`config.mk`:
```
export PLATFORM = ihp-sg13g2
export DESIGN_NAME = mem_port_scheduler
export DESIGN_NICKNAME = d
export VERILOG_FILES = /design/src/rtl/mem_sched_pkg.sv /design/src/rtl/mem_port_scheduler_rr_picker.sv /design/src/rtl/mem_port_scheduler.sv
export SDC_FILE = /design/constraint.sdc
export NUM_CORES = 1
export LEC_CHECK = 0
export ABC_CLOCK_PERIOD_IN_PS = 6700
export BUFFER_PORTS_ARGS = -buffer_cell sg13g2_buf_1
export CAP_MARGIN = 0
export CORE_ASPECT_RATIO = 1.1
export CORE_UTILIZATION = 30
export DETAILED_ROUTE_END_ITERATION = 8
export GPL_TIMING_DRIVEN = 0
export PLACE_DENSITY = 0.56
export SYNTH_ARGS = -nofsm -noshare
export SYNTH_HDL_FRONTEND = slang
export SYNTH_SLANG_ARGS = --single-unit
```
`constraint.sdc`:
```
create_clock -name clk -period 6.7 [get_ports clk]
set_input_delay 0.335 -clock clk [delete_from_list [all_inputs] [get_ports clk]]
set_output_delay 0.335 -clock clk [all_outputs]
set_load 0.005 [all_outputs]
```
`src/rtl/mem_sched_pkg.sv`:
```
// Shared constants and types for the SDRAM command-port scheduler.
// Instruction codes match the controller user port; the FSM has three phases per burst.
package mem_sched_pkg;

  localparam int unsigned NPORT_DEF      = 4;
  localparam int unsigned MAX_BL_DEF     = 32;
  localparam int unsigned FIFO_DEPTH_DEF = 64;
  localparam int unsigned AW_DEF         = 30;

  localparam int unsigned LEN_W = 16;
  localparam int unsigned BL_W  = 6;

  localparam logic [2:0] INSTR_WR = 3'b000;
  localparam logic [2:0] INSTR_RD = 3'b001;

  typedef enum logic [1:0] {
    ST_ARB    = 2'd0,
    ST_ISSUE  = 2'd1,
    ST_UPDATE = 2'd2
  } state_e;

endpackage

```
`src/rtl/mem_port_scheduler_rr_picker.sv`:
```
// Rotating-priority picker: first eligible port after the last granted one.
// Purely combinational; last_grant is expected one-hot.
module rr_picker #(
  parameter int unsigned N = 4
) (
  input  logic [N-1:0] eligible,
  input  logic [N-1:0] last_grant,
  output logic [N-1:0] pick,
  output logic         any
);

  localparam int unsigned IW = (N > 1) ? $clog2(N) : 1;

  logic [IW-1:0] base;
  logic [IW-1:0] idx;

  always_comb begin
    base = '0;
    for (int unsigned j = 0; j < N; j++) begin
      if (last_grant[j]) base = IW'(j);
    end
    pick = '0;
    any  = 1'b0;
    idx  = '0;
    for (int unsigned k = 1; k <= N; k++) begin
      idx = IW'((32'(base) + k) % N);
      if (!any && eligible[idx]) begin
        pick[idx] = 1'b1;
        any       = 1'b1;
      end
    end
  end

endmodule

```
`src/rtl/mem_port_scheduler.sv`:
```
// Shares the SDRAM controller command port among DMA requesters, splitting each
// transfer into bursts and interleaving ports round-robin one burst at a time.
module mem_port_scheduler
  import mem_sched_pkg::*;
#(
  parameter int unsigned NPORT      = NPORT_DEF,
  parameter int unsigned MAX_BL     = MAX_BL_DEF,
  parameter int unsigned FIFO_DEPTH = FIFO_DEPTH_DEF,
  parameter int unsigned AW         = AW_DEF
) (
  input  logic                                    clk,
  input  logic                                    rst,
  input  logic [NPORT-1:0]                        req_valid,
  output logic [NPORT-1:0]                        req_ready,
  input  logic [NPORT-1:0]                        req_we,
  input  logic [NPORT*AW-1:0]                     req_addr,
  input  logic [NPORT*LEN_W-1:0]                  req_len,
  output logic [NPORT-1:0]                        req_done,
  input  logic [NPORT*$clog2(FIFO_DEPTH+1)-1:0]   rd_space,
  input  logic [NPORT*$clog2(FIFO_DEPTH+1)-1:0]   wr_avail,
  output logic                                    mem_cmd_en,
  output logic [2:0]                              mem_cmd_instr,
  output logic [BL_W-1:0]                         mem_cmd_bl,
  output logic [AW-1:0]                           mem_cmd_byte_addr,
  input  logic                                    mem_cmd_full,
  output logic [NPORT-1:0]                        grant,
  output logic                                    busy
);

  localparam int unsigned LW = $clog2(FIFO_DEPTH + 1);

  state_e             state_q, state_d;
  logic [NPORT-1:0]   active_q, active_d;
  logic [NPORT-1:0]   we_q, we_d;
  logic [AW-1:0]      addr_q [NPORT];
  logic [AW-1:0]      addr_d [NPORT];
  logic [LEN_W-1:0]   rem_q [NPORT];
  logic [LEN_W-1:0]   rem_d [NPORT];
  logic [NPORT-1:0]   ready_q, ready_d;
  logic [NPORT-1:0]   done_q, done_d;
  logic [NPORT-1:0]   grant_q, grant_d;
  logic [NPORT-1:0]   last_q, last_d;
  logic               cmd_en_q, cmd_en_d;
  logic [2:0]         instr_q, instr_d;
  logic [BL_W-1:0]    bl_q, bl_d;
  logic [AW-1:0]      caddr_q, caddr_d;
  logic               busy_q, busy_d;

  logic [LEN_W-1:0]   bl_len [NPORT];
  logic [LW-1:0]      lvl [NPORT];
  logic [NPORT-1:0]   elig;
  logic [NPORT-1:0]   pick;
  logic               pick_any;
  logic [LEN_W-1:0]   blw;

  // Burst size and FIFO-level eligibility per port
  always_comb begin
    for (int unsigned i = 0; i < NPORT; i++) begin
      bl_len[i] = (rem_q[i] > LEN_W'(MAX_BL)) ? LEN_W'(MAX_BL) : rem_q[i];
      lvl[i]    = we_q[i] ? wr_avail[i*LW +: LW] : rd_space[i*LW +: LW];
      elig[i]   = active_q[i] && (LEN_W'(lvl[i]) >= bl_len[i]);
    end
  end

  rr_picker #(.N(NPORT)) u_pick (
    .eligible   (elig),
    .last_grant (last_q),
    .pick       (pick),
    .any        (pick_any)
  );

  assign blw = LEN_W'(bl_q) + LEN_W'(1);

  always_comb begin
    state_d  = state_q;
    active_d = active_q;
    we_d     = we_q;
    addr_d   = addr_q;
    rem_d    = rem_q;
    done_d   = '0;
    grant_d  = grant_q;
    last_d   = last_q;
    cmd_en_d = 1'b0;
    instr_d  = instr_q;
    bl_d     = bl_q;
    caddr_d  = caddr_q;

    unique case (state_q)
      ST_ARB: begin
        if (pick_any) begin
          grant_d = pick;
          for (int unsigned i = 0; i < NPORT; i++) begin
            if (pick[i]) begin
              instr_d = we_q[i] ? INSTR_WR : INSTR_RD;
              bl_d    = BL_W'(bl_len[i] - LEN_W'(1));
              caddr_d = addr_q[i];
            end
          end
          state_d = ST_ISSUE;
        end
      end
      ST_ISSUE: begin
        if (!mem_cmd_full) begin
          cmd_en_d = 1'b1;
          last_d   = grant_q;
          state_d  = ST_UPDATE;
        end
      end
      ST_UPDATE: begin
        for (int unsigned i = 0; i < NPORT; i++) begin
          if (grant_q[i]) begin
            addr_d[i] = addr_q[i] + (AW'(blw) << 2);
            rem_d[i]  = rem_q[i] - blw;
            if (rem_q[i] == blw) begin
              active_d[i] = 1'b0;
              done_d[i]   = 1'b1;
            end
          end
        end
        state_d = ST_ARB;
      end
      default: state_d = ST_ARB;
    endcase

    // Zero-length transfers complete immediately without ever going active
    for (int unsigned i = 0; i < NPORT; i++) begin
      if (req_valid[i] && ready_q[i]) begin
        if (req_len[i*LEN_W +: LEN_W] == '0) begin
          done_d[i] = 1'b1;
        end else begin
          active_d[i] = 1'b1;
          we_d[i]     = req_we[i];
          addr_d[i]   = {req_addr[i*AW+2 +: AW-2], 2'b00};
          rem_d[i]    = req_len[i*LEN_W +: LEN_W];
        end
      end
    end

    ready_d = ~active_d;
    busy_d  = (|active_d) || (state_d != ST_ARB);
  end

  always_ff @(posedge clk) begin
    if (rst) begin
      state_q  <= ST_ARB;
      active_q <= '0;
      we_q     <= '0;
      for (int unsigned i = 0; i < NPORT; i++) begin
        addr_q[i] <= '0;
        rem_q[i]  <= '0;
      end
      ready_q  <= '1;
      done_q   <= '0;
      grant_q  <= '0;
      last_q   <= {1'b1, {(NPORT-1){1'b0}}};
      cmd_en_q <= 1'b0;
      instr_q  <= '0;
      bl_q     <= '0;
      caddr_q  <= '0;
      busy_q   <= 1'b0;
    end else begin
      state_q  <= state_d;
      active_q <= active_d;
      we_q     <= we_d;
      addr_q   <= addr_d;
      rem_q    <= rem_d;
      ready_q  <= ready_d;
      done_q   <= done_d;
      grant_q  <= grant_d;
      last_q   <= last_d;
      cmd_en_q <= cmd_en_d;
      instr_q  <= instr_d;
      bl_q     <= bl_d;
      caddr_q  <= caddr_d;
      busy_q   <= busy_d;
    end
  end

  assign req_ready         = ready_q;
  assign req_done          = done_q;
  assign mem_cmd_en        = cmd_en_q;
  assign mem_cmd_instr     = instr_q;
  assign mem_cmd_bl        = bl_q;
  assign mem_cmd_byte_addr = caddr_q;
  assign grant             = grant_q;
  assign busy              = busy_q;

endmodule

```
`ihp-sg13g2_excerpts/config.mk`:
```
# From ihp-sg13g2/config.mk (excerpt)
# The design's config.mk overrides what is set with ?=.
export DONT_USE_CELLS += \
sg13g2_lgcp_1 \
sg13g2_sighold \
sg13g2_slgcp_1 \
sg13g2_dfrbp_2
export IO_PLACER_V ?= Metal2
export IO_PLACER_H ?= Metal3
export MIN_ROUTING_LAYER    ?= Metal2
export MAX_ROUTING_LAYER    ?= Metal5
```
`ihp-sg13g2_excerpts/tech.lef`:
```
# From ihp-sg13g2/lef/sg13g2_tech.lef (excerpt)
LAYER Metal2
  TYPE ROUTING ;
  DIRECTION VERTICAL ;
  PITCH 0.48 ;
  WIDTH 0.20 ;
END Metal2
LAYER Metal3
  TYPE ROUTING ;
  DIRECTION HORIZONTAL ;
  PITCH 0.42 ;
  WIDTH 0.20 ;
END Metal3
LAYER Metal4
  TYPE ROUTING ;
  DIRECTION VERTICAL ;
  PITCH 0.48 ;
  WIDTH 0.20 ;
END Metal4
LAYER Metal5
  TYPE ROUTING ;
  DIRECTION HORIZONTAL ;
  PITCH 0.42 ;
  WIDTH 0.20 ;
END Metal5
# From ihp-sg13g2/lef/sg13g2_stdcell.lef (excerpt)
SITE CoreSite
  CLASS CORE ;
  SIZE 0.48 BY 3.78 ;
END CoreSite
```
`ihp-sg13g2_excerpts/setRC.tcl`:
```
# From ihp-sg13g2/setRC.tcl (excerpt)
# Resistance in kohm and capacitance in pF, per um of wire. Final timing uses extracted values instead.
set_layer_rc -layer Metal2 -resistance 2.53519E-03 -capacitance 1.69121E-04
set_layer_rc -layer Metal3 -resistance 1.54329E-03 -capacitance 1.82832E-04
set_layer_rc -layer Metal4 -resistance 6.31424E-04 -capacitance 1.66454E-04
set_layer_rc -layer Metal5 -resistance 6.84051E-04 -capacitance 8.57431E-05
set_wire_rc -signal -resistance 2.07259E-03 -capacitance 1.73072E-04
set_wire_rc -clock -resistance 2.48603E-03 -capacitance 1.44812E-04
```
`ihp-sg13g2_excerpts/cells.lib`:
```
/* Parts of the Liberty data used for synthesis and timing (excerpt, values as in the source). It
   holds, for a selection of cell families, the type with the most instances after synthesis (run
   1). It also covers part of the worst setup path after layout (run 1). Some of that path's arcs
   have their delay table, with only the index points near the path's slews and loads. Where several
   tables fit an arc's edges, the slowest sets its delay; tables that set no delay on this path are
   left out. The other tables are samples, cut to their first index points. Other cells, attributes
   and tables are omitted. */
/* ihp-sg13g2/lib/sg13g2_stdcell_typ_1p20V_25C.lib */
library (sg13g2_stdcell_typ_1p20V_25C) {
  delay_model : table_lookup;
  capacitive_load_unit (1,pf);
  leakage_power_unit : "1pW";
  time_unit : "1ns";
  voltage_unit : "1V";
  nom_temperature : 25;
  nom_voltage : 1.2;
  operating_conditions (sg13g2_stdcell_typ_1p20V_25C) {
    process : 1;
    temperature : 25;
    voltage : 1.2;
  }
  power_lut_template (POWER_7x7ds1) {
    variable_1 : input_transition_time;
    variable_2 : total_output_net_capacitance;
  }
  lu_table_template (TIMING_DELAY_7x7ds1) {
    variable_1 : input_net_transition;
    variable_2 : total_output_net_capacitance;
  }
  power_lut_template (passive_POWER_7x1ds1) {
    variable_1 : input_transition_time;
  }
  cell (sg13g2_a21oi_1) {
    area : 9.072;
    cell_leakage_power : 114.477;
    pin (Y) {
      direction : "output";
      function : "!((A1*A2)+B1)";
      max_capacitance : 0.3;
    }
    pin (A1) {
      direction : "input";
      capacitance : 0.00301392;
    }
    pin (A2) {
      direction : "input";
      capacitance : 0.00304949;
    }
    pin (B1) {
      direction : "input";
      capacitance : 0.00287829;
    }
  }
  cell (sg13g2_a221oi_1) {
    area : 14.5152;
    pin (Y) {
      direction : "output";
      function : "!((A1*A2)+(B1*B2)+C1)";
      max_capacitance : 0.3;
      timing () {
        related_pin : "A2";
        timing_sense : negative_unate;
        timing_type : combinational;
        when : "(A1 * B1 * !B2 * !C1)";
        cell_rise (TIMING_DELAY_7x7ds1) {
          index_1 ("0.0966, 0.174");
          index_2 ("0.001, 0.0234, 0.039");
          values ( \
            "0.148888, 0.349803, 0.48724", \
            "0.16945, 0.373222, 0.510878" \
          );
        }
      }
    }
    pin (A1) {
      direction : "input";
      capacitance : 0.00296655;
    }
    pin (A2) {
      direction : "input";
      capacitance : 0.00300247;
    }
    pin (B1) {
      direction : "input";
      capacitance : 0.00292453;
    }
    pin (B2) {
      direction : "input";
      capacitance : 0.00302059;
    }
    pin (C1) {
      direction : "input";
      capacitance : 0.0028559;
    }
  }
  cell (sg13g2_buf_1) {
    area : 7.2576;
    cell_leakage_power : 110.317;
    pin (X) {
      direction : "output";
      function : "A";
      max_capacitance : 0.3;
    }
    pin (A) {
      direction : "input";
      capacitance : 0.00226339;
    }
  }
  cell (sg13g2_dfrbpq_1) {
    area : 48.9888;
    cell_leakage_power : 510.516;
    pin (Q) {
      direction : "output";
      function : "IQ";
      max_capacitance : 0.3;
      timing () {
        related_pin : "CLK";
        timing_sense : non_unate;
        timing_type : rising_edge;
        cell_rise (TIMING_DELAY_7x7ds1) {
          index_1 ("0.0186, 0.0966");
          index_2 ("0.001, 0.0234");
          values ( \
            "0.156312, 0.221556", \
            "0.193883, 0.259702" \
          );
        }
      }
    }
    pin (CLK) {
      direction : "input";
      capacitance : 0.00276968;
      internal_power () {
        rise_power (passive_POWER_7x1ds1) {
          index_1 ("0.0186, 0.0966");
          values ( \
            "0.0110468, 0.0106605" \
          );
        }
      }
    }
    pin (D) {
      direction : "input";
      capacitance : 0.00141962;
    }
    pin (RESET_B) {
      direction : "input";
      capacitance : 0.00508666;
    }
    ff (IQ,IQN) {
      clear : "RESET_B'";
      clocked_on : "CLK";
      next_state : "D";
    }
  }
  cell (sg13g2_mux2_1) {
    area : 18.144;
    pin (X) {
      direction : "output";
      function : "(!S*A0)+(S*A1)";
      max_capacitance : 0.3;
      timing () {
        related_pin : "S";
        timing_sense : negative_unate;
        timing_type : combinational;
        when : "(A0 * !A1)";
        cell_fall (TIMING_DELAY_7x7ds1) {
          index_1 ("0.0186, 0.0966, 0.174, 0.3294");
          index_2 ("0.001, 0.0234");
          values ( \
            "0.138607, 0.204684", \
            "0.171992, 0.237997", \
            "0.193266, 0.259153", \
            "0.223782, 0.289763" \
          );
        }
      }
    }
    pin (A0) {
      direction : "input";
      capacitance : 0.00278055;
    }
    pin (A1) {
      direction : "input";
      capacitance : 0.00288461;
    }
    pin (S) {
      direction : "input";
      capacitance : 0.00505031;
    }
  }
  cell (sg13g2_nand4_1) {
    area : 10.8864;
    pin (Y) {
      direction : "output";
      function : "!(A*B*C*D)";
      max_capacitance : 0.3;
      timing () {
        related_pin : "B";
        timing_sense : negative_unate;
        timing_type : combinational;
        cell_fall (TIMING_DELAY_7x7ds1) {
          index_1 ("0.0966, 0.174, 0.3294");
          index_2 ("0.001, 0.0234, 0.039");
          values ( \
            "0.0971045, 0.281225, 0.404159", \
            "0.115536, 0.311595, 0.435433", \
            "0.142168, 0.366828, 0.495835" \
          );
        }
      }
    }
    pin (A) {
      direction : "input";
      capacitance : 0.00287103;
    }
    pin (B) {
      direction : "input";
      capacitance : 0.00301034;
    }
    pin (C) {
      direction : "input";
      capacitance : 0.00302907;
    }
    pin (D) {
      direction : "input";
      capacitance : 0.00299934;
    }
  }
  cell (sg13g2_nor2_1) {
    area : 7.2576;
    cell_leakage_power : 82.9235;
    pin (Y) {
      direction : "output";
      function : "!(A+B)";
      max_capacitance : 0.3;
      timing () {
        related_pin : "A";
        timing_sense : negative_unate;
        timing_type : combinational;
        cell_rise (TIMING_DELAY_7x7ds1) {
          index_1 ("0.0966, 0.174");
          index_2 ("0.001, 0.0234");
          values ( \
            "0.0656106, 0.20404", \
            "0.078468, 0.231196" \
          );
        }
      }
      internal_power () {
        related_pin : "B";
        rise_power (POWER_7x7ds1) {
          index_1 ("0.0186, 0.0966");
          index_2 ("0.001, 0.0234, 0.039");
          values ( \
            "0.00214703, 0.00254861, 0.00255102", \
            "0.00206685, 0.00230515, 0.00233929" \
          );
        }
      }
    }
    pin (A) {
      direction : "input";
      capacitance : 0.00304068;
    }
    pin (B) {
      direction : "input";
      capacitance : 0.00291906;
    }
  }
  cell (sg13g2_o21ai_1) {
    area : 9.072;
    cell_leakage_power : 126.64;
    pin (Y) {
      direction : "output";
      function : "!((A1+A2)*B1)";
      max_capacitance : 0.3;
    }
    pin (A1) {
      direction : "input";
      capacitance : 0.00337155;
    }
    pin (A2) {
      direction : "input";
      capacitance : 0.0033406;
    }
    pin (B1) {
      direction : "input";
      capacitance : 0.00320963;
    }
  }
  cell (sg13g2_or3_1) {
    area : 12.7008;
    pin (X) {
      direction : "output";
      function : "(A+B+C)";
      max_capacitance : 0.3;
      timing () {
        related_pin : "B";
        timing_sense : positive_unate;
        timing_type : combinational;
        cell_rise (TIMING_DELAY_7x7ds1) {
          index_1 ("0.174, 0.3294, 0.6408");
          index_2 ("0.001, 0.0234, 0.039");
          values ( \
            "0.126526, 0.195142, 0.23864", \
            "0.163857, 0.234807, 0.278529", \
            "0.215214, 0.293916, 0.336869" \
          );
        }
      }
    }
    pin (A) {
      direction : "input";
      capacitance : 0.00259423;
    }
    pin (B) {
      direction : "input";
      capacitance : 0.00252763;
    }
    pin (C) {
      direction : "input";
      capacitance : 0.00240308;
    }
  }
}
```
# --- Word level (Yosys, flattened, before mapping) ---
# Index checks and enable logic that the tools add are counted.
totals:
  regBits: 251
  latch_bits: 0
  mem_bits_rw: 0
  romBits: 0
  in_bits: 251
  out_inout_bits: 53
  n_memories: 0
classes:
  n_addsub: 17
  n_mul: 0
  n_div: 0
  order_cmp: 16
  n_eq_ne: 6
  shifts: 0
  mux: 115
  bitwise_logic: 10
  n_reduce_logical: 35
op_table:
  columns: ["cell", "count"]
  rows:
  - ["30-bit 2-to-1 mux", 16]
  - ["16-bit 2-to-1 mux", 16]
  - ["30-bit by 9-bit adder with 30-bit output", 4]
  - ["120-bit 2-to-1 mux", 1]
  - ["16-bit by 7-bit equality test with 1-bit output", 4]
  - ["7-bit by 16-bit greater-or-equal comparator with 1-bit output", 4]
  - ["16-bit by 6-bit greater-than comparator with 1-bit output (second input constant)", 4]
  - ["16-bit zero test", 4]
  - ["64-bit 2-to-1 mux", 1]
  - ["16-bit by 7-bit subtractor with 16-bit output", 4]
  - ["1-bit 2-to-1 mux", 50]
  - ["7-bit 2-to-1 mux", 4]
  - ["4-bit 2-to-1 mux", 6]
  - ["6-bit 2-to-1 mux", 4]
  - ["6-bit by 1-bit subtractor with 6-bit output (second input constant)", 4]
  - ["1-bit logical AND", 15]
  - ["2-bit by 3-bit less-than comparator with 1-bit output (second input constant)", 4]
  - ["3-bit 2-to-1 mux", 4]
  - ["4-bit bitwise OR", 3]
  - ["2-bit AND reduction", 6]
  - ["1-bit binary-select mux with 2-bit select", 4]
  - ["1-bit demux with 2-bit select", 4]
  - ["2-bit by 1-bit greater-or-equal comparator with 1-bit output (second input constant)", 4]
  - ["2-bit 2-to-1 mux", 4]
  - ["other kinds (16)", 25]

# --- Longest topological paths before layout ---
# Gate-level depths: netlist (run 1).
depth:
  word_depth: 20
  ltp_mapped: 22
  ltp_nobuf: 13

# --- By module ---
# Synthesis (run 1) repeated with hierarchy kept, for this count alone.
unflattened:
  hier_cells: 2589
  area_unflattened_um2: 34319.4
modules_own_cells:
  columns: ["mod", "n_inst", "cells_per_inst", "area_each_um2", "seq_area_each_um2"]
  rows:
  - ["mem_port_scheduler", 1, 2523, 33635.6, 11757.3]
  - ["rr_picker", 1, 66, 683.8, 0.0]

# --- Worst setup path after synthesis (run 1) ---
# No wires, ideal clock.
synth_path:
  path_kind: "register to register"
  start: "register rem_q[23] in the netlist's numbering"
  end: "register bl_q[2], in the netlist mem_cmd_bl[2]"
  setup_ns: 0.128
  arrival_ns: 2.415
  required_time_ns: 6.572
  path_slack_ns: 4.157
  path_stages_with_launch: 20
  n_path_buf: 7
  period_less_slack_ns: 2.543
  cell_sequence: "dfrbpq_1 -> buf_4 -> or3_1 -> buf_2 -> nor4_2 -> buf_8 -> o21ai_1 -> or3_2 -> buf_8 -> a22oi_1 -> buf_4 -> o21ai_1 -> buf_2 -> or4_1 -> buf_4 -> a221oi_1 -> a22oi_1 -> nor4_2 -> mux2_2 -> o21ai_1"
synth_via:
  elab_chain_cells: 19
  elab_cells_between_ends: 35
  classes_between: "add/sub: 1; order compare: 2; mux: 20; bitwise: 3; reduce/logical: 9"
synth_lines:
  columns: ["element", "line", "text"]
  rows:
  - ["start, declared", "mem_port_scheduler.sv:37", "logic [LEN_W-1:0] rem_q [NPORT];"]
  - ["start signal, assigned", "mem_port_scheduler.sv:166", "rem_q <= rem_d;"]
  - ["16-bit by 6-bit greater-than comparator with 1-bit output", "mem_port_scheduler.sv:59", "bl_len[i] = (rem_q[i] > LEN_W'(MAX_BL)) ? LEN_W'(MAX_BL) : rem_q[i];"]
  - ["16-bit 2-to-1 mux (*)", "mem_port_scheduler.sv:59", null]
  - ["7-bit by 16-bit greater-or-equal comparator with 1-bit output", "mem_port_scheduler.sv:61", "elig[i] = active_q[i] && (LEN_W'(lvl[i]) >= bl_len[i]);"]
  - ["1-bit logical AND", "mem_port_scheduler.sv:61", null]
  - ["1-bit binary-select mux with 2-bit select", "mem_port_scheduler_rr_picker.sv:27", "if (!any && eligible[idx]) begin"]
  - ["1-bit 2-to-1 mux (not written as such)", "mem_port_scheduler_rr_picker.sv:27", null]
  - ["1-bit 2-to-1 mux", "mem_port_scheduler_rr_picker.sv:27", null]
  - ["1-bit zero test", "mem_port_scheduler_rr_picker.sv:27", null]
  - ["1-bit logical AND", "mem_port_scheduler_rr_picker.sv:27", null]
  - ["1-bit 2-to-1 mux", "mem_port_scheduler_rr_picker.sv:27", null]
  - ["1-bit zero test", "mem_port_scheduler_rr_picker.sv:27", null]
  - ["1-bit logical AND", "mem_port_scheduler_rr_picker.sv:27", null]
  - ["1-bit 2-to-1 mux", "mem_port_scheduler_rr_picker.sv:27", null]
  - ["1-bit zero test", "mem_port_scheduler_rr_picker.sv:27", null]
  - ["1-bit logical AND", "mem_port_scheduler_rr_picker.sv:27", null]
  - ["4-bit 2-to-1 mux", "mem_port_scheduler_rr_picker.sv:27", null]
  - ["6-bit 2-to-1 mux (3 in a row)", "mem_port_scheduler.sv:93", "if (pick[i]) begin"]
  - ["end signal, assigned", "mem_port_scheduler.sv:173", "bl_q <= bl_d;"]
  - ["end, declared", "mem_port_scheduler.sv:45", "logic [BL_W-1:0] bl_q, bl_d;"]
# Every way passes the cells marked *; elsewhere a longest branch is shown, timed or not. The select of a mux whose other input is x is not followed.
# A chain may end at the register's enable or synchronous reset.

# --- Final worst setup path (run 1) ---
layout_path:
  start: "register we_q[0]"
  end: "register caddr_q[28], in the netlist mem_cmd_byte_addr[28]"
layout_via:
  elab_chain_cells: 18
  elab_cells_between_ends: 33
  classes_between: "order compare: 1; mux: 20; bitwise: 3; reduce/logical: 9"
layout_lines:
  columns: ["element", "line", "text"]
  rows:
  - ["start, declared", "mem_port_scheduler.sv:34", "logic [NPORT-1:0] we_q, we_d;"]
  - ["start signal, assigned", "mem_port_scheduler.sv:164", "we_q <= we_d;"]
  - ["7-bit 2-to-1 mux (*)", "mem_port_scheduler.sv:60", "lvl[i] = we_q[i] ? wr_avail[i*LW +: LW] : rd_space[i*LW +: LW];"]
  - ["7-bit by 16-bit greater-or-equal comparator with 1-bit output (*)", "mem_port_scheduler.sv:61", null]
  - ["1-bit logical AND (*)", "mem_port_scheduler.sv:61", null]
  - ["1-bit binary-select mux with 2-bit select", "mem_port_scheduler_rr_picker.sv:27", null]
  - ["1-bit 2-to-1 mux (not written as such)", "mem_port_scheduler_rr_picker.sv:27", null]
  - ["1-bit 2-to-1 mux", "mem_port_scheduler_rr_picker.sv:27", null]
  - ["1-bit zero test", "mem_port_scheduler_rr_picker.sv:27", null]
  - ["1-bit logical AND", "mem_port_scheduler_rr_picker.sv:27", null]
  - ["1-bit 2-to-1 mux", "mem_port_scheduler_rr_picker.sv:27", null]
  - ["1-bit zero test", "mem_port_scheduler_rr_picker.sv:27", null]
  - ["1-bit logical AND", "mem_port_scheduler_rr_picker.sv:27", null]
  - ["1-bit 2-to-1 mux", "mem_port_scheduler_rr_picker.sv:27", null]
  - ["1-bit zero test", "mem_port_scheduler_rr_picker.sv:27", null]
  - ["1-bit logical AND", "mem_port_scheduler_rr_picker.sv:27", null]
  - ["4-bit 2-to-1 mux", "mem_port_scheduler_rr_picker.sv:27", null]
  - ["30-bit 2-to-1 mux (3 in a row)", "mem_port_scheduler.sv:93", null]
  - ["end signal, assigned", "mem_port_scheduler.sv:174", "caddr_q <= caddr_d;"]
  - ["end, declared", "mem_port_scheduler.sv:46", "logic [AW-1:0] caddr_q, caddr_d;"]
# Marks and branches as above.

# --- The excerpt's cells in the synthesized netlist (run 1) ---
synth_cells_by_type:
  columns: ["cell", "count", "area_um2"]
  rows:
  - ["nor2_1", 311, 2257.1]
  - ["dfrbpq_1", 238, 11659.3]
  - ["buf_1", 216, 1567.6]
  - ["o21ai_1", 205, 1859.8]
  - ["a21oi_1", 184, 1669.2]
  - ["mux2_1", 72, 1306.4]
  - ["nand4_1", 33, 359.3]
  - ["a221oi_1", 25, 362.9]
  - ["or3_1", 4, 50.8]
  - ["types not in the excerpt (35)", 972, 10401.3]
  - ["total", 2260, 31493.7]

# --- Worst setup path after layout (run 1), arc by arc ---
# Loads are pin plus wire capacitance. Wire resistance can move a delay away from a plain table lookup.
layout_path_start:
  path_kind: "register to register"
  launch_clock_arrival_ns: 0.2655
layout_arcs:
  columns: ["cell", "arc", "edges", "wire_delay_in_ns", "input_transition_ns", "fanout", "load_pF", "cell_delay_ns"]
  rows:
  - ["dfrbpq_1", "CLK -> Q", "rise -> rise", 0.0000, 0.0231, 2, 0.0156, 0.2008]
  - ["buf_2", "A -> X", "rise -> rise", 0.0003, 0.0715, 3, 0.0387, 0.1389]
  - ["buf_1", "A -> X", "rise -> rise", 0.0001, 0.0883, 8, 0.0380, 0.1861]
  - ["mux2_1", "S -> X", "rise -> fall", 0.0003, 0.1602, 2, 0.0094, 0.2140]
  - ["a221oi_1", "B1 -> Y", "fall -> rise", 0.0001, 0.0516, 1, 0.0046, 0.1393]
  - ["nand4_1", "B -> Y", "rise -> fall", 0.0000, 0.1311, 1, 0.0044, 0.1344]
  - ["a221oi_1", "A2 -> Y", "fall -> rise", 0.0000, 0.1073, 3, 0.0260, 0.3757]
  - ["or3_1", "B -> X", "rise -> rise", 0.0011, 0.3772, 1, 0.0029, 0.1779]
  - ["buf_1", "A -> X", "rise -> rise", 0.0000, 0.0352, 4, 0.0215, 0.1166]
  - ["nand2_1", "B -> Y", "rise -> fall", 0.0003, 0.0947, 3, 0.0128, 0.1145]
  - ["a21oi_1", "A2 -> Y", "fall -> rise", 0.0001, 0.1017, 1, 0.0199, 0.1996]
  - ["buf_8", "A -> X", "rise -> rise", 0.0006, 0.1875, 3, 0.0157, 0.1274]
  - ["buf_1", "A -> X", "rise -> rise", 0.0001, 0.0295, 8, 0.0326, 0.1456]
  - ["inv_1", "A -> Y", "rise -> fall", 0.0002, 0.1384, 4, 0.0148, 0.1011]
  - ["nand2_1", "B -> Y", "fall -> rise", 0.0001, 0.0762, 1, 0.0030, 0.0525]
  - ["buf_1", "A -> X", "rise -> rise", 0.0000, 0.0370, 4, 0.0389, 0.1656]
  - ["buf_2", "A -> X", "rise -> rise", 0.0013, 0.1638, 3, 0.0387, 0.1733]
  - ["buf_1", "A -> X", "rise -> rise", 0.0003, 0.0903, 8, 0.0736, 0.2856]
  - ["mux2_1", "S -> X", "rise -> fall", 0.0024, 0.3032, 1, 0.0090, 0.2421]
  - ["a21oi_1", "A2 -> Y", "fall -> rise", 0.0002, 0.0512, 1, 0.0103, 0.1220]
  - ["a21oi_1", "A2 -> Y", "rise -> fall", 0.0002, 0.1156, 1, 0.0142, 0.1399]
  - ["nor2_1", "A -> Y", "fall -> rise", 0.0003, 0.1342, 1, 0.0027, 0.0827]
layout_capture:
  arrival_ns: 3.9094
  required_time_ns: 6.8458
  path_slack_ns: 2.9364

==> flow_metrics.py, run 1 <==
metrics = {
    "flow_run": {
        "drv_cap": 0,
    },
    "sta": {
        "final_hold_viol_count": 0,
        "worst_pin_slew_ns": 0.425,
        "slew_violations": 0,
        "fin_skew_ns": 0.00774,
        "fanout_violations": 0,
        "setup_viol": 0,
        "relSlewSlack_pct": 83.1,
        "hold_slack_ns": 0.238,
        "fin_setup_tns_ns": 0,
        "fin_crit_sh_pct": 56.2,
        "fin_crit_ns": 3.76,
        "fmax_mhz": 266,
        "rsz0062_at_grt": "false",
    },
    "pwr": {
        "power_leakage_nw": 4230,
        "ir_drop_v": 0.00206,
        "powerDensity_mw_per_mm2": 123,
    },
    "synthesis": {
        "synthTopCellsByArea": "dfrbpq_1 (37%), nor2_1 (7.2%), xnor2_1 (6.3%)",
        "ys_ff_latch": 238,
        "netlist_instances": 2260,
        "syn-cell-area_mm2": 0.0315,
        "ys.flop_type": "dfrbpq_1",
        "avgSynthCellArea_um2": 13.9,
        "synth_largest_area_cell": "dfrbpq_1",
        "netlist.area_leader.share_pct": 37.0,
        "yosysWarnings": 1,
        "synth_cell_type_count": 44,
        "yosysSeqAreaShare_pct": 37.0,
    },
    "grt": {
        "grt.total_usage_pct": 9.76,
        "grt_pass1_vias": 17600,
        "grt_max_degree": 9,
        "grt_pass1_wl_um": 139000,
        "gr-total-overflow": 0,
        "antenna_found_initial": 0,
    },
    "clock_network": {
        "cts.path.max_buffers": 3,
        "clk_latency_ns": 0.27,
        "cts_made_buffers": 39,
        "clock-sinks": 238,
        "clockRootBuffer": "buf_16",
        "htree_levels": 3,
        "postCtsSetupRepairBufs": 0,
        "cts-resized-gates": 0,
        "cts_tree": "done",
        "postCtsHoldBufs": 0,
        "clk_pin_slew_ns": 0.03,
    },
    "routing": {
        "routedWlPerCell_um": 33.5,
        "wl_um": 98700,
        "vias": 17200,
        "wl_metal2_um": 46400,
        "drtAntennaViolNets": 0,
        "drc": 0,
        "wl_metal3_um": 48000,
        "metal4WireLength_um": 4160,
        "routed_via_density": 5.83,
        "dr.pass1.iters": 5,
        "drtIter0Drc": 973,
    },
    "hold_path": {
        "hold_path.class": "input port to flop",
        "hold_depth": 3,
    },
    "finish": {
        "drive_above_1_share_pct": 4.55,
        "num-nets-final": 3194,
        "synthToLayoutAreaGrowth_pct": 20.7,
        "antenna_cells": 0,
    },
    "worst_setup_path": {
        "cp_max_fo": 8,
        "worstPathRequired_ns": 6.85,
        "crit_path_end_kind": "flop",
        "crit_top_cell": "buf_1",
        "path_cells": "buf_2 > buf_1 > mux2_1 > a221oi_1 > nand4_1 > a221oi_1 > or3_1 > buf_1 > nand2_1 > a21oi_1 > buf_8 > buf_1 > inv_1 > nand2_1 > buf_1 > buf_2 > buf_1 > mux2_1 > a21oi_1 > a21oi_1 > nor2_1",
        "worstPathArrival_ns": 3.91,
        "critPathMaxStageDelay_ns": 0.38,
        "cp_slowest_cell": "a221oi_1",
        "cp-start-kind": "flop",
        "r2r_cells": 21,
        "crit_type": "flop to flop",
    },
    "floorplan": {
        "die_x_um": 344,
        "rows": 89,
        "initial_utilization_pct": 30.3,
        "core-area_mm2": 0.104,
        "ios": 304,
        "taps": 0,
        "die_y_um": 375,
        "die_area_mm2": 0.129,
    },
    "placed_design": {
        "gp_congestion": 0.553,
        "port-buffer-count": 290,
        "post-dp-hpwl_um": 83500,
    },
    "run_status": {
        "status": "complete, no violations",
    },
}
registers in the layout, summed over array words and instances (netlist names):
register / flops
grant: 4
rem_q: 64
mem_cmd_byte_addr: 28
mem_cmd_en: 1
state_q: 2
mem_cmd_instr: 1
req_ready: 4
we_q: 4
busy: 1
mem_cmd_bl: 6
addr_q: 112
req_done: 4
active_q: 4
last_q: 3
per-stage QoR:
stage                     std cells  power (mW)  setup slack [ns]  instance area (um^2)  utilization (%)
final                          2944        4.67              2.94                 38000             36.6
after CTS                      2944        4.68              2.91                 38000             36.6
after floorplan                2500        2.87              4.16                 33200                -
after global routing           2944        4.86              2.55                 38000             36.6
after global placement         2790        3.24              3.46                 35300             34.0
after detailed placement       2902        3.30              2.93                 36200             34.8
placed cells by master, fill, tap and decap left out, types with 92 or more instances in the layout:
cell type | synthesis | layout
inv_1 | 92 | 92
nor2_1 | 311 | 311
nor3_1 | 110 | 110
nand2_1 | 131 | 131
xnor2_1 | 136 | 136
buf_1 | 216 | 618
tiehi | 1 | 238
dfrbpq_1 | 238 | 238
a21oi_1 | 184 | 184
o21ai_1 | 205 | 205
cells in the mapped netlist (25+ instances only):
cell / number
nor2_1: 311
dfrbpq_1: 238
buf_1: 216
o21ai_1: 205
a21oi_1: 184
xnor2_1: 136
nand2_1: 131
nor3_1: 110
inv_1: 92
mux2_1: 72
xor2_1: 69
a22oi_1: 65
and2_1: 42
nand3_1: 42
nor4_1: 38
nand2b_1: 34
nand4_1: 33
buf_2: 32
nand3b_1: 27
a221oi_1: 25
cell families after synthesis:
group | Yosys count | synth area share (%)
compound gates | 502 | 15.5
flops | 238 | 37.0
xor+xnor | 205 | 9.45
simple gates | 867 | 24.2
other cells | 2 | 0.0461
buf+inv | 373 | 9.55
mux | 73 | 4.21
cell type report:
| class | count | area (um^2) |
|---|---|---|
| plain buffers | 280 | 2500 |
| clock inverters | 1 | 7.26 |
| fillers | 6965 | 65800 |
| tie cells | 242 | 1760 |
| clock buffers | 41 | 1860 |
| flip-flops and latches | 238 | 11700 |
| repair buffers | 402 | 2920 |
| multi-input cells | 1647 | 16800 |
| inverters | 93 | 508 |
critical path: cells and delay by family, from the launching register on:
kind,cells,cell delay (ns)
buf+inv,9,1.46
compound gates,5,0.98
simple gates,5,0.55
mux,2,0.45
flops,1,0.20
worst paths after layout:
kind | start | to | slack, ns
min reg2reg | mem_cmd_instr[0] | mem_cmd_instr[0] | 0.31
max reg2reg | we_q[0] | mem_cmd_byte_addr[28] | 2.94
min | req_len[11] | rem_q[59] | 0.24
max | we_q[0] | mem_cmd_byte_addr[28] | 2.94
power breakdown:
| group | total, mW | switching, mW | internal (mW) |
|---|---|---|---|
| clock network | 1.37 | 0.477 | 0.892 |
| registers | 2.18 | 0.0605 | 2.12 |
| logic | 1.12 | 0.695 | 0.429 |
per-layer routing:
layer	track usage [%]	vias up	part of all wire [%]
Metal1	-	8942	-
Metal2	21.7	7780	47
Metal3	17.2	440	49
Metal4	0.379	13	4.2
Metal5	0.00801	-	0.12
Note: power is estimated with default switching activity, not from simulation.
==> run 2, diff against run 1 <==
--- a/config.mk
+++ b/config.mk
@@ -5,7 +5,7 @@
 export SDC_FILE = /design/constraint.sdc
 export NUM_CORES = 1
 export LEC_CHECK = 0
-export ABC_CLOCK_PERIOD_IN_PS = 6700
+export ABC_CLOCK_PERIOD_IN_PS = 3500
 export BUFFER_PORTS_ARGS = -buffer_cell sg13g2_buf_1
 export CAP_MARGIN = 0
 export CORE_ASPECT_RATIO = 1.1
==> constraint.sdc (replaced) <==
create_clock -name clk -period 3.5 [get_ports clk]
set_input_delay 0.175 -clock clk [delete_from_list [all_inputs] [get_ports clk]]
set_output_delay 0.175 -clock clk [all_outputs]
set_load 0.005 [all_outputs]
==> flow_metrics.py, run 2 (synthesis results as in run 1) <==
metrics = {
    "run_status": {
        "status": "complete, no violations",
    },
    "hold_path": {
        "hold_path.class": "input port to flop",
    },
    "clock_network": {
        "clock-sinks": 238,
        "clk_latency_ns": 0.27,
        "clk_pin_slew_ns": 0.03,
        "cts_made_buffers": 39,
        "clockRootBuffer": "buf_16",
        "cts_tree": "done",
        "cts.path.max_buffers": 3,
        "htree_levels": 3,
    },
    "sta": {
        "fanout_violations": 0,
        "fmax_mhz": 306,
        "layout_setup_ws_ns": 0.229,
        "fin_setup_tns_ns": 0,
        "relSlewSlack_pct": 83.3,
        "setup_viol": 0,
        "rsz0062_at_grt": "false",
        "fin_crit_sh_pct": 93.4,
        "hold_slack_ns": 0.0790,
        "worst_pin_slew_ns": 0.420,
        "slew_violations": 0,
        "fin_skew_ns": 0.00745,
        "final_hold_viol_count": 0,
        "fin_crit_ns": 3.27,
    },
    "placed_design": {
        "placedCellCount": 2902,
        "dp_slack_ns": -0.272,
        "port-buffer-count": 290,
        "gp_congestion": 0.553,
        "post-dp-hpwl_um": 83500,
        "post_dp_cell_area_mm2": 0.0362,
    },
    "grt": {
        "grt_max_degree": 9,
        "grt_pass1_vias": 17600,
        "gr-total-overflow": 0,
        "grt.total_usage_pct": 9.76,
        "antenna_found_initial": 0,
        "grt_pass1_wl_um": 139000,
    },
    "finish": {
        "antenna_cells": 0,
        "drive_above_1_share_pct": 4.99,
        "num-nets-final": 3195,
        "layout_commonest_cell": "buf_1",
        "final_cell_area_mm2": 0.0381,
        "synthToLayoutAreaGrowth_pct": 20.9,
        "fill_cells": 6964,
        "largest_reg_flops": 112,
        "multi_input_area_mm2": 0.0168,
        "most-common-layout-cells": "buf_1 (609), nor2_1 (311), dfrbpq_1 (238), tiehi (238), o21ai_1 (205)",
        "regMostFlops": "addr_q",
        "regArea_mm2": 0.0117,
        "stdcell_count": 2945,
    },
    "routing": {
        "vias": 17200,
        "wl_um": 98800,
        "drc": 0,
        "wl_metal3_um": 48100,
        "routed_via_density": 5.83,
        "dr.pass1.iters": 4,
        "wl_metal2_um": 46700,
        "metal4WireLength_um": 3990,
        "drtIter0Drc": 1056,
        "drtAntennaViolNets": 0,
        "routedWlPerCell_um": 33.6,
        "route.top_layer_used": "Metal5",
    },
    "pwr": {
        "ir_drop_v": 0.00389,
        "power_leakage_nw": 4230,
        "powerDensity_mw_per_mm2": 235,
    },
    "worst_setup_path": {
        "cp_max_fo": 8,
        "cp-start-kind": "flop",
        "crit_type": "flop to flop",
        "crit_path_end_kind": "flop",
        "worstPathArrival_ns": 3.42,
        "reg2reg_slack_ns": 0.23,
        "worstPathRequired_ns": 3.65,
    },
    "floorplan": {
        "ios": 304,
        "rows": 89,
        "die_y_um": 375,
        "core-area_mm2": 0.104,
        "taps": 0,
        "die_area_mm2": 0.129,
        "die_x_um": 344,
        "initial_utilization_pct": 30.3,
    },
    "flow_run": {
        "drv_cap": 0,
    },
}
## run 2: changes by cell type in the layout (fill, tap and decap cells not counted), sizes merged
| cell | change |
|---|---|
| buf | +1 |
## run 2: layer usage
layer / GRT usage, % / up-vias
Metal1: - / 8930
Metal2: 21.7 / 7823
Metal3: 17.2 / 420
Metal4: 0.379 / 4
Metal5: 0.00801 / -
## run 2: cell type report
class	instances	area share (%)
flip-flops and latches	238	30.6
tie cells	242	4.61
plain buffers	279	6.54
clock buffers	41	4.88
inverters	93	1.33
clock inverters	1	0.0191
multi-input cells	1647	44.2
repair buffers	404	7.78
## run 2: worst max-delay path, cell delays in order, from the launching register on
cell and delay, ns:
dfrbpq_1 0.17, buf_4 0.08, or3_1 0.14, buf_2 0.09, nor4_2 0.23, buf_8 0.14
buf_1 0.17, a22oi_1 0.11, a22oi_1 0.22, nand2_2 0.11, a22oi_1 0.09, buf_4 0.14
o21ai_1 0.07, buf_2 0.11, or4_1 0.21, buf_4 0.10, nand2_2 0.10, buf_2 0.16
buf_4 0.16, mux2_1 0.19, a21oi_1 0.12, a21oi_1 0.14, nor2_1 0.08
## run 2: report_power, final
group | internal (mW) | switching, mW
Clock | 1.71 | 0.911
Sequential | 4.05 | 0.116
Combinational | 0.827 | 1.34
Total | 6.58 | 2.36
## run 2: final timing paths
kind / startpoint / to / depth (start not counted)
worst min-delay path: req_len[11] / rem_q[59] / 3
worst max-delay path: rem_q[23] / mem_cmd_byte_addr[28] / 22
worst max register to register: rem_q[23] / mem_cmd_byte_addr[28] / 22
worst min register to register: mem_cmd_instr[0] / mem_cmd_instr[0] / 2
## run 2: timing repair
item	CTS	global route
gates cloned	0	0
gates resized for setup	3	11
setup buffers	2	0
pin swaps	1	1
hold buffers	0	0
setup endpoints to repair	32	43
## run 2: metrics by stage
step / util (%) / power [mW]
floorplan: - / 5.50
global placement: 34.0 / 6.20
detailed placement: 34.8 / 6.32
CTS: 36.6 / 8.95
global route: 36.7 / 9.31
finish: 36.7 / 8.95
==> run 3, diff against run 2 <==
--- a/config.mk
+++ b/config.mk
@@ -13,6 +13,7 @@
 export DETAILED_ROUTE_END_ITERATION = 8
 export GPL_TIMING_DRIVEN = 0
 export PLACE_DENSITY = 0.56
+export REMOVE_ABC_BUFFERS = 1
 export SYNTH_ARGS = -nofsm -noshare
 export SYNTH_HDL_FRONTEND = slang
 export SYNTH_SLANG_ARGS = --single-unit
==> flow_metrics.py, run 3 (synthesis results as in run 1) <==
metrics = {
    "run_status": {
        "status": "complete, no violations",
    },
    "finish": {
        "regMostFlops": "addr_q",
        "num-nets-final": 3026,
        "layout_commonest_cell": "buf_1",
        "stdcell_count": 2776,
        "most-common-layout-cells": "buf_1 (483), nor2_1 (310), dfrbpq_1 (238), tiehi (238), o21ai_1 (205)",
        "final_util_pct": 35.2,
        "synthToLayoutAreaGrowth_pct": 15.9,
        "largest_reg_flops": 112,
        "antenna_cells": 0,
        "drive_above_1_share_pct": 4.07,
    },
    "placed_design": {
        "placedCellCount": 2702,
        "gp_congestion": 0.533,
        "port-buffer-count": 291,
        "post-dp-hpwl_um": 74100,
    },
    "floorplan": {
        "ios": 304,
        "rows": 89,
        "die_x_um": 344,
        "core-area_mm2": 0.104,
        "initial_utilization_pct": 30.3,
        "die_y_um": 375,
        "die_area_mm2": 0.129,
        "taps": 0,
    },
    "clock_network": {
        "cts_made_buffers": 39,
        "postCtsHoldBufs": 0,
        "clockRootBuffer": "buf_16",
        "htree_levels": 3,
        "cts_tree": "done",
        "clk_latency_ns": 0.28,
        "cts.path.max_buffers": 3,
        "clock-sinks": 238,
        "clk_pin_slew_ns": 0.03,
    },
    "routing": {
        "vias": 16500,
        "routedWlPerCell_um": 32.2,
        "drtAntennaViolNets": 0,
        "drtIter0Drc": 829,
        "dr.pass1.iters": 5,
        "drc": 0,
        "wl_um": 89400,
        "routed_via_density": 5.94,
    },
    "sta": {
        "slew_violations": 0,
        "fanout_violations": 0,
        "fin_setup_tns_ns": 0,
        "fin_crit_sh_pct": 94.6,
        "rsz0062_at_grt": "true",
        "relSlewSlack_pct": 72.8,
        "worst_pin_slew_ns": 0.682,
        "final_hold_viol_count": 0,
        "fmax_mhz": 302,
        "setup_viol": 0,
        "fin_crit_ns": 3.31,
        "fin_skew_ns": 0.00710,
    },
    "worst_setup_path": {
        "cp_slowest_cell": "or4_1",
        "path_delay_family": "buffers and inverters",
        "critPathMaxStageDelay_ns": 0.27,
        "worstPathRequired_ns": 3.64,
        "cp_max_fo": 8,
        "crit_type": "flop to flop",
        "path_cells": "or4_1 > nor4_2 > buf_1 > buf_2 > a21o_1 > nand3b_1 > o21ai_1 > a221oi_1 > o21ai_1 > nor3_1 > a21oi_1 > buf_2 > buf_1 > buf_1 > buf_1 > and2_1 > o21ai_1 > mux2_2 > o21ai_1",
        "cp-start-kind": "flop",
        "crit_path_end_kind": "flop",
        "worst-path-buf-inv": 6,
        "worstPathArrival_ns": 3.45,
    },
    "pwr": {
        "finalPower_mw": 8.72,
        "powerDensity_mw_per_mm2": 239,
        "power_leakage_nw": 4330,
        "ir_drop_v": 0.00442,
    },
    "grt": {
        "gr-total-overflow": 0,
        "antenna_found_initial": 2,
        "grt_max_degree": 9,
        "grt.total_usage_pct": 8.85,
        "grt_pass1_vias": 17000,
        "grt_pass1_wl_um": 129000,
    },
    "flow_run": {
        "drv_cap": 0,
    },
    "hold_path": {
        "hold_path.class": "input port to flop",
    },
}
==> run 3: stage by stage <==
step	hold slack (ns)	area [um^2]	setup WS, ns
after floorplan	0.228	30700	-0.558
after global placement	0.288	32900	-3.45
after detailed placement	0.293	34200	-0.816
after CTS	0.00525	36300	0.0141
after global routing	0.0229	36500	-0.0463
final	0.0681	36500	0.190
==> run 3: path summary, 6_finish.rpt <==
path                     from               end  depth (start not counted)  slack, ns
max                 rem_q[27]     mem_cmd_bl[2]                         19       0.19
min               req_len[58]         rem_q[10]                          3       0.07
max reg2reg         rem_q[27]     mem_cmd_bl[2]                         19       0.19
min reg2reg  mem_cmd_instr[0]  mem_cmd_instr[0]                          2       0.30
==> run 3: final cells by class <==
cell class	count	area (um^2)
fillers	6896	67300
multi-input cells	1647	16900
flip-flops and latches	238	11700
repair buffers	514	3840
clock buffers	41	1860
tie cells	242	1760
inverters	93	508
clock inverters	1	7.26
==> run 3: worst min-delay path: cells and delay by family <==
family / cells / cell delay, ns
buffers and inverters: 1 / 0.06
AO/OA/AOI/OAI: 1 / 0.04
AND/OR/NAND/NOR: 1 / 0.03
==> run 3: repair_timing <==
item	in CTS	in global routing
gates cloned	0	0
hold endpoints to repair	0	0
gates resized for setup	15	21
pin swaps	7	10
setup endpoints to repair	113	86
setup buffers	14	19
==> run 3: metal layers <==
metal / part of all wire (%) / GRT usage (%) / wire length [um]
Metal2: 46 / 19.2 / 41500
Metal3: 50 / 16.1 / 44800
Metal4: 3.4 / 0.324 / 3050
Metal5: 0.084 / 0 / 75
==> run 3: report_power, final <==
| group | total [mW] | internal [mW] | switching, mW |
|---|---|---|---|
| sequential | 4.21 | 4.05 | 0.162 |
| combinational | 1.89 | 0.724 | 1.16 |
| clock | 2.63 | 1.71 | 0.915 |
